### src/rtl/blink_meter_if.sv
// Measurement bus for blink_meter: the sampled input and everything the meter reports.
// The master side drives sig_in; the slave side (the meter) drives all results.
interface blink_meter_if;
  logic        sig_in;
  logic        level;
  logic [31:0] half_period;
  logic        valid;
  logic        in_range;
  logic        stalled;
  logic [15:0] edge_count;

  modport master (
    output sig_in,
    input  level, half_period, valid, in_range, stalled, edge_count
  );

  modport slave (
    input  sig_in,
    output level, half_period, valid, in_range, stalled, edge_count
  );
endinterface

### src/rtl/blink_meter.sv
// Half-period meter for an asynchronous square wave with range check and stall detection.
// Optional glitch filter: define BLINK_METER_GLITCH_FILTER_EN to ignore edges closer than MIN_CYCLES.
module blink_meter #(
  parameter int unsigned TIMEOUT_CYCLES  = 50000000,
  parameter int unsigned EXPECTED_CYCLES = 25000001,
  parameter int unsigned TOL_CYCLES      = 1000,
  parameter int unsigned MIN_CYCLES      = 16
) (
  input  logic          clk,
  input  logic          rst,
  blink_meter_if.slave  io_mtr
);

`ifdef BLINK_METER_GLITCH_FILTER_EN
  localparam bit LP_FILTER_EN = 1'b1;
`else
  localparam bit LP_FILTER_EN = 1'b0;
`endif

  // Lower window bound clamps at zero instead of wrapping when TOL exceeds EXPECTED.
  localparam logic [32:0] LP_LO = (EXPECTED_CYCLES >= TOL_CYCLES) ?
                                  33'(EXPECTED_CYCLES - TOL_CYCLES) : 33'd0;
  localparam logic [32:0] LP_HI = 33'(EXPECTED_CYCLES) + 33'(TOL_CYCLES);

  typedef enum logic [1:0] {
    ST_IDLE,
    ST_MEASURE,
    ST_STALLED
  } state_t;

  state_t      r_state;
  logic        r_sync1;
  logic        r_sync2;
  logic        r_prev;
  logic [31:0] r_counter;
  logic [31:0] r_half_period;
  logic        r_valid;
  logic        r_in_range;
  logic        r_stalled;
  logic [15:0] r_edge_count;

  logic        w_edge;
  logic        w_min_ok;
  logic        w_accept;
  logic        w_in_window;
  logic        w_timeout;
  logic [31:0] w_counter_inc;

  always_ff @(posedge clk or posedge rst) begin
    if (rst) begin
      r_sync1 <= 1'b0;
      r_sync2 <= 1'b0;
      r_prev  <= 1'b0;
    end else begin
      r_sync1 <= io_mtr.sig_in;
      r_sync2 <= r_sync1;
      r_prev  <= r_sync2;
    end
  end

  assign w_edge        = r_sync2 ^ r_prev;
  assign w_min_ok      = !LP_FILTER_EN || (r_counter >= 32'(MIN_CYCLES));
  assign w_accept      = w_edge && w_min_ok;
  assign w_in_window   = ({1'b0, r_counter} >= LP_LO) && ({1'b0, r_counter} <= LP_HI);
  assign w_timeout     = (r_counter == 32'(TIMEOUT_CYCLES));
  assign w_counter_inc = (r_counter == 32'hFFFF_FFFF) ? r_counter : r_counter + 32'd1;

  always_ff @(posedge clk or posedge rst) begin
    if (rst) begin
      r_state       <= ST_IDLE;
      r_counter     <= 32'd0;
      r_half_period <= 32'd0;
      r_valid       <= 1'b0;
      r_in_range    <= 1'b0;
      r_stalled     <= 1'b0;
      r_edge_count  <= 16'd0;
    end else begin
      r_valid <= 1'b0;
      case (r_state)
        // No interval is known yet, so the first edge only starts timing.
        ST_IDLE, ST_STALLED: begin
          if (w_edge) begin
            r_state      <= ST_MEASURE;
            r_counter    <= 32'd1;
            r_edge_count <= r_edge_count + 16'd1;
            r_stalled    <= 1'b0;
          end
        end
        ST_MEASURE: begin
          if (w_accept) begin
            r_half_period <= r_counter;
            r_valid       <= 1'b1;
            r_in_range    <= w_in_window;
            r_counter     <= 32'd1;
            r_edge_count  <= r_edge_count + 16'd1;
          end else if (w_timeout) begin
            r_state    <= ST_STALLED;
            r_stalled  <= 1'b1;
            r_in_range <= 1'b0;
          end else begin
            r_counter <= w_counter_inc;
          end
        end
        default: r_state <= ST_IDLE;
      endcase
    end
  end

  assign io_mtr.level       = r_sync2;
  assign io_mtr.half_period = r_half_period;
  assign io_mtr.valid       = r_valid;
  assign io_mtr.in_range    = r_in_range;
  assign io_mtr.stalled     = r_stalled;
  assign io_mtr.edge_count  = r_edge_count;

endmodule

### src/flat_wrapper.sv
// flat-port wrapper written by rule: the top's interface ports become plain ports
module blink_meter_flat 
#(
  parameter int unsigned TIMEOUT_CYCLES  = 50000000,
  parameter int unsigned EXPECTED_CYCLES = 25000001,
  parameter int unsigned TOL_CYCLES      = 1000,
  parameter int unsigned MIN_CYCLES      = 16
)
  (clk, rst, io_mtr_sig_in, io_mtr_level, io_mtr_half_period, io_mtr_valid, io_mtr_in_range, io_mtr_stalled, io_mtr_edge_count);
  blink_meter_if io_mtr_i ();
  input  logic clk;
  input  logic rst;
  input wire logic [$bits(io_mtr_i.sig_in)-1:0] io_mtr_sig_in;
  output wire logic [$bits(io_mtr_i.level)-1:0] io_mtr_level;
  output wire logic [$bits(io_mtr_i.half_period)-1:0] io_mtr_half_period;
  output wire logic [$bits(io_mtr_i.valid)-1:0] io_mtr_valid;
  output wire logic [$bits(io_mtr_i.in_range)-1:0] io_mtr_in_range;
  output wire logic [$bits(io_mtr_i.stalled)-1:0] io_mtr_stalled;
  output wire logic [$bits(io_mtr_i.edge_count)-1:0] io_mtr_edge_count;
  assign io_mtr_i.sig_in = io_mtr_sig_in;
  assign io_mtr_level = io_mtr_i.level;
  assign io_mtr_half_period = io_mtr_i.half_period;
  assign io_mtr_valid = io_mtr_i.valid;
  assign io_mtr_in_range = io_mtr_i.in_range;
  assign io_mtr_stalled = io_mtr_i.stalled;
  assign io_mtr_edge_count = io_mtr_i.edge_count;
  blink_meter #(.TIMEOUT_CYCLES(TIMEOUT_CYCLES), .EXPECTED_CYCLES(EXPECTED_CYCLES), .TOL_CYCLES(TOL_CYCLES), .MIN_CYCLES(MIN_CYCLES)) u_core (.clk(clk), .rst(rst), .io_mtr(io_mtr_i));
endmodule
### config.mk
export PLATFORM = ihp-sg13g2
export DESIGN_NAME = blink_meter_flat
export DESIGN_NICKNAME = d
export VERILOG_FILES = /design/src/rtl/blink_meter_if.sv /design/src/rtl/blink_meter.sv /design/src/flat_wrapper.sv
export SDC_FILE = /design/constraint.sdc
export NUM_CORES = 1
export LEC_CHECK = 0
export ABC_AREA = 1
export BUFFER_PORTS_ARGS = -buffer_cell sg13g2_buf_2
export CAP_MARGIN = 20
export CORE_MARGIN = 35
export CORE_UTILIZATION = 40
export CTS_CLUSTER_SIZE = 8
export DETAILED_ROUTE_END_ITERATION = 8
export GPL_ROUTABILITY_DRIVEN = 0
export GPL_TIMING_DRIVEN = 0
export PLACE_DENSITY_LB_ADDON = 0.08
export SYNTH_ARGS = -nofsm -noshare
export SYNTH_HDL_FRONTEND = slang
export SYNTH_SLANG_ARGS = --single-unit
### constraint.sdc
create_clock -name clk -period 5.7 [get_ports clk]
set_input_delay 0.285 -clock clk [delete_from_list [all_inputs] [get_ports clk]]
set_output_delay 0.285 -clock clk [all_outputs]
set_load 0.02 [all_outputs]
-- After elaboration in Yosys (flattened, before gate mapping)
Cells that the tools add are included.
- shift operators: 0
- $add $sub $neg: 2
- equal/unequal tests: 10
- magnitude comparators: 2
- div/mod/pow operators: 0
- mux-type cells: 19
- $mul: 0
- bitwise gates (word level): 1
- reductions and logical operators: 12
- operators by type and width (kind ; number):
    2-to-1 mux 32 bit ; 4
    one-hot mux 32 bit (2 select lines) ; 1
    adder 32 x 1 -> 32 bit (second input constant) ; 1
    == test 32 x 26 -> 1 bit (second input constant) ; 1
    == test 32 bit (second input constant) ; 1
    >= comparator 32 x 25 -> 1 bit (second input constant) ; 1
    less-or-equal comparator 32 x 25 -> 1 bit (second input constant) ; 1
    2-to-1 mux 16 bit ; 2
    adder 16 x 1 -> 16 bit (second input constant) ; 1
    AND reduction 4 bit ; 2
    2-to-1 mux 1 bit ; 7
    2-to-1 mux 2 bit ; 3
    != test 2 x 1 -> 1 bit (second input constant) ; 3
    != test 3 x 2 -> 1 bit (second input constant) ; 2
    AND reduction 2 bit ; 3
    one-hot mux 2 bit (2 select lines) ; 1
    nonzero test 2 bit ; 2
    AND reduction 3 bit ; 1
    OR reduction 3 bit ; 1
    == test 2 x 1 -> 1 bit (second input constant) ; 1
    == test 2 bit (second input constant) ; 1
    zero test 2 bit ; 1
    != test 2 bit (second input constant) ; 1
    one-hot mux 1 bit (2 select lines) ; 1
    other kinds (3) ; 3
- register bits: 88
- output and inout bits: 52
- RAM bits: 0
- word-level logic and storage cells: 56
- memory bits (read-only): 0
- bits of input ports: 3
- bits in latches: 0
- memories kept: 0

-- Depth between registers and ports, before layout
Gate-level depths: netlist (run 1).
- depth in word-level cells: 5
- mapped depth: 14
- gate-level depth less buffers: 14

-- Worst setup path before layout (run 1)
No wires, ideal clock.
- path type: flip-flop to flip-flop
- start: register u_core.r_sync2 (netlist: u_core.io_mtr.level)
- end: register u_core.r_edge_count[15] (netlist: u_core.io_mtr.edge_count[15])
- arrival: 1.693 ns
- stages on the path, launching flop included: 15
- library setup time: 0.124 ns
- data required time: 5.576 ns
- buffers on the path: 0
- setup slack: 3.883 ns
- cells stage by stage: dfrbpq_1 xnor2_1 a21oi_2 nand3_1 nor2b_2 nand2_2 nor2b_2 nand3_1 nor2b_2 nand2_2 nor2b_2 nand3_1 nor2b_2 nand3_1 xnor2_1
- cells in the longest elaborated chain, start to end: 3
- RTL lines (element ; line ; text):
    start: declaration ; blink_meter.sv:33 ; logic r_sync2;
    start signal: assignment ; blink_meter.sv:56 ; r_sync2 <= r_sync1;
    bitwise XOR 1 bit ; blink_meter.sv:61 ; assign w_edge = r_sync2 ^ r_prev;
    != test 2 x 1 -> 1 bit (no source line) ; n/a ;
    AND reduction 2 bit (no source line) ; n/a ;
    end signal: assignment ; blink_meter.sv:85 ; r_edge_count <= r_edge_count + 16'd1;
    end signal: assignment ; blink_meter.sv:95 ; r_edge_count <= r_edge_count + 16'd1;
    end: declaration ; blink_meter.sv:40 ; logic [15:0] r_edge_count;
No other way between the ends.
A chain may end at the register's enable or synchronous reset.

-- Worst setup path in the final report (run 1)
- start: register u_core.r_counter[1]
- end: register u_core.r_counter[16]
- cells in the longest elaborated chain, start to end: 5
- elaborated cells between the ends (all ways): 10
- RTL lines (element ; line ; text):
    start: declaration ; blink_meter.sv:35 ; logic [31:0] r_counter;
    start signal: assignment ; blink_meter.sv:101 ; r_counter <= w_counter_inc;
    adder 32 x 1 -> 32 bit ; blink_meter.sv:66 ; assign w_counter_inc = (r_counter == 32'hFFFF_FFFF) ? r_counter : r_counter + 32'd1;
    2-to-1 mux 32 bit ; blink_meter.sv:66 ;
    2-to-1 mux 32 bit ; blink_meter.sv:96 ; end else if (w_timeout) begin
    2-to-1 mux 32 bit ; blink_meter.sv:90 ; if (w_accept) begin
    one-hot mux 32 bit (2 select lines) ; blink_meter.sv:79 ; case (r_state)
Several ways; a longest one is shown, not always the timed one. The select of a mux whose other input is x is not followed.

==> metrics.md, run 1 <==
| Metric | Value |
|---|---|
| Leak | around 0.63 µW |
| Antenna cells | 0 |
| Final Hold Vio Count | 0 |
| Grt Metal2 use | 0.1131 |
| CP startpoint kind | flop |
| WP data arrival | roughly 2700 ps |
| CP Capture Type | flop |
| Post-synth top cells | dfrbpq_1, nand2_1, nor2_1, inv_1, a21oi_1 |
| Required time of the critical path | 5900 ps |
| Pin count of the biggest net entering global routing | 17 |
| Share of post-route cells with drive strength above 1 | 0.1573 |
| Row count | 35 |
| WL final | about 16 mm |
| Area Overhead vs Synth | 15.10% |
| Grt Metal4 use | 0.001330 |
| Max-cap violations | 0 |
| Setup CP Type | reg2reg |
| Seq/Total Area, Yosys | 0.5721 |
| Clock Sinks | 88 |
| Seq pwr share | 0.616 |
| I/O Pins | 55 |
| Tap Count | 0 |
| Initial antenna violation count | 0 |
| Port Buffer Count | 54 |
| Sw Pwr | 340.5 µW |
| Register bit total from synthesis | 88 |
| Pwr dens | 183.4 mW/mm² |
| Final min period | between 2000 and 2500 ps |
| Comb pwr share | 0.145 |
| Area leader, netlist | dfrbpq_1 |
| Post_cts resized | 0 |
| Pre-antenna DRT Iters | 4 |
| Outcome | finished, violations left |
| CTS H-tree lvls | 4 |
| Largest family of logic cells by synthesized area | simple AND/OR/NAND/NOR gates |
| # nets final | 569 |
| Compound-Gate Fraction of Synth Area | 0.1028 |
| Fmax | about 0.4 GHz |
| Clk slew on worst S/H paths | 40 ps |
| CTS tree | done |
| CTS Hold Bufs | 0 |
| Die area | 0.04295 mm² |
| Drt wl/cell | between 20 and 30 µm |
| Clock skew after layout | 5.986 ps |
| P_int | 1249 µW |
| Clock latency on the worst-skew pair | 340 ps |
| Total power | around 1600 µW |
| Util after Layout | 0.4792 |
| Max-fanout violation count | 1 |
| Detail Placement HPWL | 12.18 mm |
| Most numerous cell in the Yosys netlist | dfrbpq_1 |
| Vias per cell | 6.009 |
| Core box area | about 0.018 mm² |
| Post-CTS setup buffer count | 0 |
| First-pass GRT wire length | 24.04 mm |
| Sw Share | 0.2141 |
| Mux cell area share after synthesis | 0.007224 |
| Max Root-Sink Buffers | 2 |
| Most area-consuming cells after synthesis | dfrbpq_1, nand2_1, a21oi_1, nor2_1, o21ai_1 |
| Max IR drop VDD | 2096 µV |
| Total track usage | 0.04977 |
| Via count | 3437 |
| Total negative slack | 0 ps |
| Rel. slew slack | 0.8240 |
| GR Layer Usage Metal3 | 0.08724 |
| Post-route clock period utilization | 0.4369 |
| Root Buffer | buf_4 |
| Synthesized cell area | 0.007535 mm² |
| Area fraction of the dominant cell type after synthesis | 0.5721 |
| Cell variety after synth | 25 |
| Post-Syn Instances | 465 |
| Clock share of power | 0.238 |
| Syn nets | about 470 |
| Yosys Warn Count | 1 |
| Detailed-route DRC error count | 0 |
| Failing checks | max-fanout violations |
| GRT Max-Usage Layer | Metal2 |
| Xor/xnor share of the synthesized area | 0.03082 |
| RSZ-0062 raised after global routing | no |
| Post-synthesis simple-gate area fraction | 0.2326 |
| Final Slew Violations | 0 |
| Width of the die | 207.3 µm |
| Worst-margin pin slew | about 440 ps |
| Post-route ant nets | 0 |
| Final Setup Violations | 0 |
| Syn Area/Cell | 16.20 µm² |
| Grt ovf | 0 |
| Vias in the first global route | approximately 3700 |
| Cts bufs inserted | 17 |
| DRT iter0 DRCs | 163 |
| Hold Path Class | reg2reg |
| Initial Util | 0.4163 |
| Synth Flop Type | dfrbpq_1 |
| Die Span Y | 207.3 µm |
| Crit-path max FO | 8 |
-- registers in the layout, indices dropped and copies added, names as in the netlist --
register and flops:
u_core.r_sync1 1, u_core.io_mtr.stalled 1, u_core.io_mtr.valid 1, u_core.r_counter 32
u_core.io_mtr.half_period 32, u_core.r_state 2, u_core.io_mtr.level 1, u_core.io_mtr.in_range 1
u_core.io_mtr.edge_count 16, u_core.r_prev 1
-- power groups by stage --
stage	Combinational (µW)	Clock, µW	Sequential [µW]
6_report	231	379	980
4_1_cts	243	388	981
2_1_floorplan	92.4	0	1030
3_3_place_gp	232	0	992
5_1_grt	262	410	987
3_5_place_dp	241	0	990
-- routing by layer --
| metal | share of wire | wire (µm) |
|---|---|---|
| Metal2 | 0.49 | 7718 |
| Metal3 | 0.48 | 7439 |
| Metal4 | 0.028 | 434 |
| Metal5 | 0 | 0 |
-- path summary, 6_finish.rpt --
path                       slack, ps  depth (start not counted)                       endpoint                 from
max                             3210                         14           u_core.r_counter[16]  u_core.r_counter[1]
min                              190                          0            u_core.io_mtr.level       u_core.r_sync1
max reg2reg                     3210                         14           u_core.r_counter[16]  u_core.r_counter[1]
min reg2reg                      190                          0            u_core.io_mtr.level       u_core.r_sync1
max in group asynchronous       4760                          5           u_core.r_counter[11]                  rst
min in group asynchronous        520                          4  u_core.io_mtr.half_period[28]                  rst
-- metrics by stage --
step	area [µm²]	worst slack, ps	std cells	hold WS, ps
5_1_grt	8673	2951	572	200.2
4_1_cts	8657	3174	571	10.40
6_report	8673	3210	572	193.9
3_3_place_gp	8025	2973	519	184.6
2_1_floorplan	7535	3686	465	183.6
3_5_place_dp	8221	3235	546	184.2
-- logic make-up (layout without fill, tap and decap cells) --
group,count (synthesis),count (layout)
XOR/XNOR,16,16
flip-flops,88,88
AND/OR/NAND/NOR,209,209
buffers and inverters,65,172
AO/OA/AOI/OAI,84,84
multiplexers,3,3
-- worst max-delay path, stage by stage, from the launching register on --
cell,delay (ps)
dfrbpq_1,260
nand2_2,120
nor3_2,110
nand4_1,280
nor3_2,160
nand4_1,200
nor3_2,170
nand3_1,190
nor3_2,150
nand2_1,110
nand2_2,130
buf_8,110
buf_1,190
nand2_1,100
o21ai_1,60
-- layout by cell type, fill, tap and decap left out --
master         count
nor2_1            57
a22oi_1            2
xor2_1             6
dlygate4sd3_1      1
buf_1             36
nor3_2             5
buf_4              1
a21oi_2            1
nor2b_1            5
buf_2             55
nand2_2            4
dfrbpq_1          88
o21ai_1           33
nor4_2             1
xnor2_1           10
nand2_1           76
nand4_1            8
inv_1             61
nor4_1             5
a21o_1             1
buf_8             18
a21oi_1           47
nor3_1            10
nand3_1           30
nand2b_1           3
nor2b_2            5
mux2_1             3
-- layout make-up --
cell class	count	area [µm²]
fill	1085	9426
sequential	88	4311
multi-input combinational	312	2814
timing repair buffer	82	702.2
clock buffer	17	391.9
inverter	53	288.5
buffer	12	121.6
clock inverter	8	43.55
(Power assumes the default switching activity.)
==> inputs of run 2 (changes only) <==
==> constraint.sdc (replaced) <==
create_clock -name clk -period 2.1 [get_ports clk]
set_input_delay 0.105 -clock clk [delete_from_list [all_inputs] [get_ports clk]]
set_output_delay 0.105 -clock clk [all_outputs]
set_load 0.02 [all_outputs]
==> run 2 against run 1 <==
  * The flow still finishes with violations (max-fanout violations)
  * Routed wire length increased by 5.8%
  * Worst setup slack lost 3100 ps
  * Total power grew to 2.8 times the previous value
  * Critical path depth is 1 higher
  * Clock skew rose by 3.7 ps
  * Via count is 8.1% higher
  * Clock power increased to 2.7 times the previous value
  * First-iteration DRC count rose by 1.2%
  * Worst hold slack improved by 9.1 ps
  * Sequential share of layout area is 2.7 points lower
  * Utilization up 2.8 points
==> metrics.md, run 2 (synthesized netlist as in run 1, its figures left out) <==
| Metric | Value |
|---|---|
| Outcome | finished, violations left |
| Failing checks | max-fanout violations |
| WL final | 16.50 mm |
| Width of the die | 207.3 µm |
| Comb pwr share | 0.166 |
| Initial Util | 0.4163 |
| Pin count of the biggest net entering global routing | 17 |
| Total track usage | 0.05251 |
| Post-place setup slack | -364.9 ps |
| WP data arrival | 2160 ps |
| Detail Placement HPWL | ~12 mm |
| Total negative slack | 0 ps |
| Worst R2R Start | u_core.r_counter[3] |
| Vias per cell | slightly below 6 |
| Cts bufs inserted | 17 |
| Filler cell count | 1070 |
| Share of post-route cells with drive strength above 1 | 0.1749 |
| Final Hold Vio Count | 0 |
| Worst-margin pin slew | about 450 ps |
| Final Slew Violations | 0 |
| Clock share of power | 0.233 |
| Initial antenna violation count | 0 |
| Most frequent cells in the layout | buf_1, dfrbpq_1, nand2_1 |
| Final worst slack | 146.4 ps |
| CTS tree | done |
| Area Overhead vs Synth | 21.77% |
| Worst path depth | 15 |
| Vias in the first global route | 3875 |
| Core box area | 0.01810 mm² |
| Top delay family on crit path | simple AND/OR/NAND/NOR gates |
| Post-route clock period utilization | 0.9303 |
| Rel. slew slack | 0.8205 |
| Clock latency on the worst-skew pair | 340 ps |
| R2R depth | 15 |
| Tap Count | 0 |
| Grt Metal2 use | 0.1221 |
| Required time of the critical path | 2300 ps |
| Grt ovf | 0 |
| Setup CP Type | reg2reg |
| I/O Pins | 55 |
| Drt wl/cell | 26.23 µm |
| Antenna cells | 0 |
| Critical Path Start | u_core.r_counter[3] |
| First-pass GRT wire length | 25.49 mm |
| Die Span Y | approximately 210 µm |
| Slowest cell on the critical path | dfrbpq_1 |
| Grt Metal4 use | 0.001228 |
| Fmax | 0.5119 GHz |
| DRT iter0 DRCs | 165 |
| CP startpoint kind | flop |
| Port Buffer Count | 54 |
| P_int | ~3500 µW |
| Detailed-route DRC error count | 0 |
| Slowest cell delay on critical path | 210 ps |
| Final min period | 1954 ps |
| Pre-antenna DRT Iters | 4 |
| Clock skew after layout | just under 10 ps |
| Row count | 35 |
| Hold Path Class | reg2reg |
| Post-route ant nets | 0 |
| Worst Path Buf+Inv | 4 |
| Max-fanout violation count | 1 |
| GR Layer Usage Metal3 | 0.08998 |
| Max IR drop VDD | 8565 µV |
| Leak | 0.5983 µW |
| Final Setup Violations | 0 |
| Via count | 3715 |
| Crit-path max FO | 8 |
| Sw Share | 0.2194 |
| GRT Max-Usage Layer | Metal2 |
| Max-cap violations | 0 |
| CP Capture Type | flop |
| Hold wc startpoint | u_core.r_sync1 |
| CTS H-tree lvls | 4 |
| Hold Path Cell Cnt | 0 |
| Sw Pwr | 970.2 µW |
| Seq pwr share | 0.601 |
| Crit path cell chain | inv_4, nor3_2, nand4_1, nor3_2, nand4_1, buf_2, nor3_2, nand3_1, nor3_2, nand2_2, nand2_2, buf_8, buf_8, nand2_1, o21ai_1 |
| # nets final | 626 |
| CP most frequent cell | nor3_2 |
| Pwr dens | 482.0 mW/mm² |
| Max Root-Sink Buffers | 2 |
| Clk slew on worst S/H paths | ~40 ps |
| Clock Sinks | between 80 and 90 |
| Die area | around 0.043 mm² |
| Root Buffer | buf_4 |
[run 2: path summary, 6_finish.rpt]
| kind | end | slack [ps] |
|---|---|---|
| worst min register to register | u_core.io_mtr.level | 200 |
| max in group asynchronous | u_core.r_counter[11] | 1340 |
| min in group asynchronous | u_core.io_mtr.half_period[28] | 320 |
| worst min-delay path | u_core.io_mtr.level | 200 |
| worst max register to register | u_core.r_counter[16] | 150 |
| worst max-delay path | u_core.r_counter[16] | 150 |
[run 2: routing by layer]
layer | part of all wire | wire, µm | vias up
Metal1 | - | - | 1926
Metal2 | 0.50 | 8210 | 1683
Metal3 | 0.47 | 7684 | 106
Metal4 | 0.037 | 605 | 0
Metal5 | 0 | 0 | -
[run 2: cell type report]
type,count,area (µm²),share of cell area
Inverter,53,301.2,0.03283
Sequential cell,88,4316,0.4704
Clock buffer,17,391.9,0.04271
Clock inverter,8,43.55,0.004746
Buffer,12,121.6,0.01325
Timing Repair Buffer,139,1159,0.1264
Multi-Input combinational cell,312,2841,0.3097
[run 2: what timing repair did]
item,in CTS,in global routing
resized for setup,9,14
endpoints found under the hold margin,1,0
pin swaps,8,16
hold buffers,1,0
setup endpoints to repair,32,29
setup buffers,50,18
[run 2: power by group through the flow]
stage               Sequential (µW)  Combinational, µW  Clock (µW)
finish                         2660                732        1030
global route                   2680                825        1110
CTS                            2660                736        1050
floorplan                      2790                251           0
detailed placement             2690                653           0
global placement               2690                628           0
[run 2: stage by stage]
stage / std cells / area (µm²) / utilization / hold WS, ps / power, µW
floorplan: 465 / 7535 / - / 137.2 / 3043
global placement: 519 / 8025 / 0.4434 / 184.6 / 3320
detailed placement: 546 / 8221 / 0.4542 / 184.2 / 3340
CTS: 621 / 9057 / 0.5005 / 194.5 / 4449
global route: 629 / 9175 / 0.5070 / 201.7 / 4614
finish: 629 / 9175 / 0.5070 / 203.0 / 4422
==> inputs of run 3 (changes only) <==
--- a/config.mk
+++ b/config.mk
@@ -14,7 +14,6 @@
 export DETAILED_ROUTE_END_ITERATION = 8
 export GPL_ROUTABILITY_DRIVEN = 0
 export GPL_TIMING_DRIVEN = 0
-export PLACE_DENSITY_LB_ADDON = 0.08
 export SYNTH_ARGS = -nofsm -noshare
 export SYNTH_HDL_FRONTEND = slang
 export SYNTH_SLANG_ARGS = --single-unit
==> run 3 against run 2 <==
  * The run still ends with max-fanout violations unresolved
  * Critical path type unchanged
  * Largest cell class unchanged
  * Combinational power up 0.8%
  * Cell count up 2.5%
  * Worst hold slack worse by 12 ps
==> metrics.md, run 3 (synthesized netlist as in run 1, its figures left out) <==
| Metric | Value |
|---|---|
| Outcome | finished, violations left |
| Failing checks | max-fanout violations |
| Share of post-route cells with drive strength above 1 | 0.1705 |
| Antenna cells | 0 |
| Root Buffer | buf_4 |
| Fmax | 0.4929 GHz |
| CTS tree | done |
| Width of the die | ~210 µm |
| Worst R2R Start | u_core.r_counter[2] |
| First-pass GRT wire length | 26.34 mm |
| Tap Count | 0 |
| Port Buffer Count | 54 |
| Max-cap violations | 0 |
| Pre-antenna DRT Iters | 4 |
| Setup CP Type | reg2reg |
| Wire length on Metal4 | 887 µm |
| I/O Pins | 55 |
| Initial Util | 0.4163 |
| Area Overhead vs Synth | 23.40% |
| Placed cell count | 547 |
| Clk slew on worst S/H paths | 40 ps |
| WL final | 16.88 mm |
| Vias per cell | ~6 |
| Sw Pwr | just under 1000 µW |
| Hold Path Class | reg2reg |
| Die area | 0.04295 mm² |
| Total track usage | 0.05398 |
| Cts bufs inserted | 17 |
| Seq pwr share | 0.602 |
| Total power | 4417 µW |
| Comb pwr share | 0.167 |
| CTS H-tree lvls | 4 |
| Crit-path max FO | 4 |
| Clock latency on the worst-skew pair | 340 ps |
| Sw Share | 0.2183 |
| Post-place setup slack | -376.9 ps |
| CP Capture Type | flop |
| Clock share of power | 0.231 |
| P_int | 3452 µW |
| Leak | 0.6003 µW |
| Post-route insts no fill | 645 |
| Final Setup Violations | 0 |
| Row count | 35 |
| Rel. slew slack | 0.8374 |
| Vias in the first global route | 3859 |
| CP startpoint kind | flop |
| Hold Crit Endpoint | u_core.io_mtr.level |
| R2R setup slack | slightly above 70 ps |
| Max Root-Sink Buffers | 2 |
| Detailed-route DRC error count | 0 |
| Detail Placement HPWL | 12.17 mm |
| Clock Sinks | 88 |
| Design area | ~0.0093 mm² |
| Max-fanout violation count | 1 |
| Post-route ant nets | 0 |
| # nets final | 642 |
| Grt ovf | 0 |
| WP data arrival | 2250 ps |
| Post-route clock period utilization | 0.9661 |
| Clock skew after layout | between 6 and 7 ps |
| Die Span Y | 207.3 µm |
| Drt wl/cell | approximately 26 µm |
| Metal3 wire len | roughly 7.3 mm |
| Wire length on Metal2 | 8.616 mm |
| DRT iter0 DRCs | roughly 240 |
| Required time of the critical path | 2320 ps |
| Area after DPL | just over 0.008 mm² |
| Core box area | 0.01810 mm² |
| Hold Path Cell Cnt | 0 |
| Final Slew Violations | 0 |
| Pwr dens | 475.0 mW/mm² |
| R2R depth | 13 |
| Final min period | roughly 2000 ps |
| Hold WS | 190.7 ps |
| Max IR drop VDD | between 4000 and 5000 µV |
| Via count | 3806 |
| Worst-margin pin slew | just over 400 ps |
| Commonest non-fill, non-tap cell in the layout | buf_1 |
| Most frequent cells in the layout | buf_1, dfrbpq_1, nand2_1 |
| R2R Path End | u_core.r_counter[26] |
| Final Hold Vio Count | 0 |
| Pin count of the biggest net entering global routing | 17 |
| Hold wc startpoint | u_core.r_sync1 |
| Final worst slack | around 71 ps |
| Initial antenna violation count | 0 |
==> run 3: changes by cell type in the layout (fill, tap and decap cells not counted), sizes merged <==
cell | before | now
buf | 167 | 183
==> run 3: cell type report <==
| cell class | instances | area, µm² |
|---|---|---|
| Fill cell | 1030 | 8800 |
| Inverter | 53 | 297.6 |
| Timing Repair Buffer | 155 | 1285 |
| Multi-Input combinational cell | 312 | 2841 |
| Sequential cell | 88 | 4318 |
| Clock inverter | 8 | 43.55 |
| Clock buffer | 17 | 391.9 |
| Buffer | 12 | 121.6 |
==> run 3: how the worst max path moves through the flow <==
stage / startpoint / end / cells past startpoint
global route: u_core.r_counter[1] / u_core.r_counter[2] / 15
floorplan: rst / u_core.io_mtr.edge_count[0] / 1
global placement: rst / u_core.io_mtr.half_period[22] / 2
CTS: u_core.r_counter[1] / u_core.r_counter[20] / 14
finish: u_core.r_counter[2] / u_core.r_counter[26] / 13
detailed placement: u_core.r_counter[1] / u_core.r_counter[16] / 14
==> run 3: power by group through the flow <==
stage | sequential [µW] | clock (µW) | combinational [µW]
3_5_place_dp | 2690 | 0 | 656
4_1_cts | 2660 | 1040 | 748
2_1_floorplan | 2790 | 0 | 251
3_3_place_gp | 2690 | 0 | 623
5_1_grt | 2680 | 1110 | 826
6_report | 2660 | 1020 | 738
==> run 3: repair_timing <==
action / 4_1_cts / 5_1_grt
hold endpoints to repair: 1 / 0
endpoints found under the setup margin: 32 / 30
gates resized for setup: 13 / 11
cloned: 0 / 0
pin swaps: 10 / 13
setup buffers: 72 / 20
hold buffers: 1 / 0
==> run 3: through the flow <==
step,setup TNS [ps],util
2_1_floorplan,0,-
3_3_place_gp,-33150,0.4434
3_5_place_dp,-6422,0.4546
4_1_cts,-0.4434,0.5102
5_1_grt,-208.5,0.5138
6_report,0,0.5138
==> run 3: layer usage <==
metal,up-vias,share of wire,global-route usage
Metal5,-,0.0020,0
Metal4,2,0.053,0.002455
Metal3,148,0.44,0.08352
Metal2,1705,0.51,0.1357
Metal1,1951,-,-
==> run 3: critical path, cell delays in order, from the launching register on <==
cell,delay [ps]
dfrbpq_2,190
inv_2,60
nor3_2,110
buf_1,90
nand4_1,180
nor3_2,130
buf_1,110
nand3_1,150
nor4_2,210
nand3_1,250
nor3_1,200
nand2b_1,120
nand3_1,70
nand2_1,40
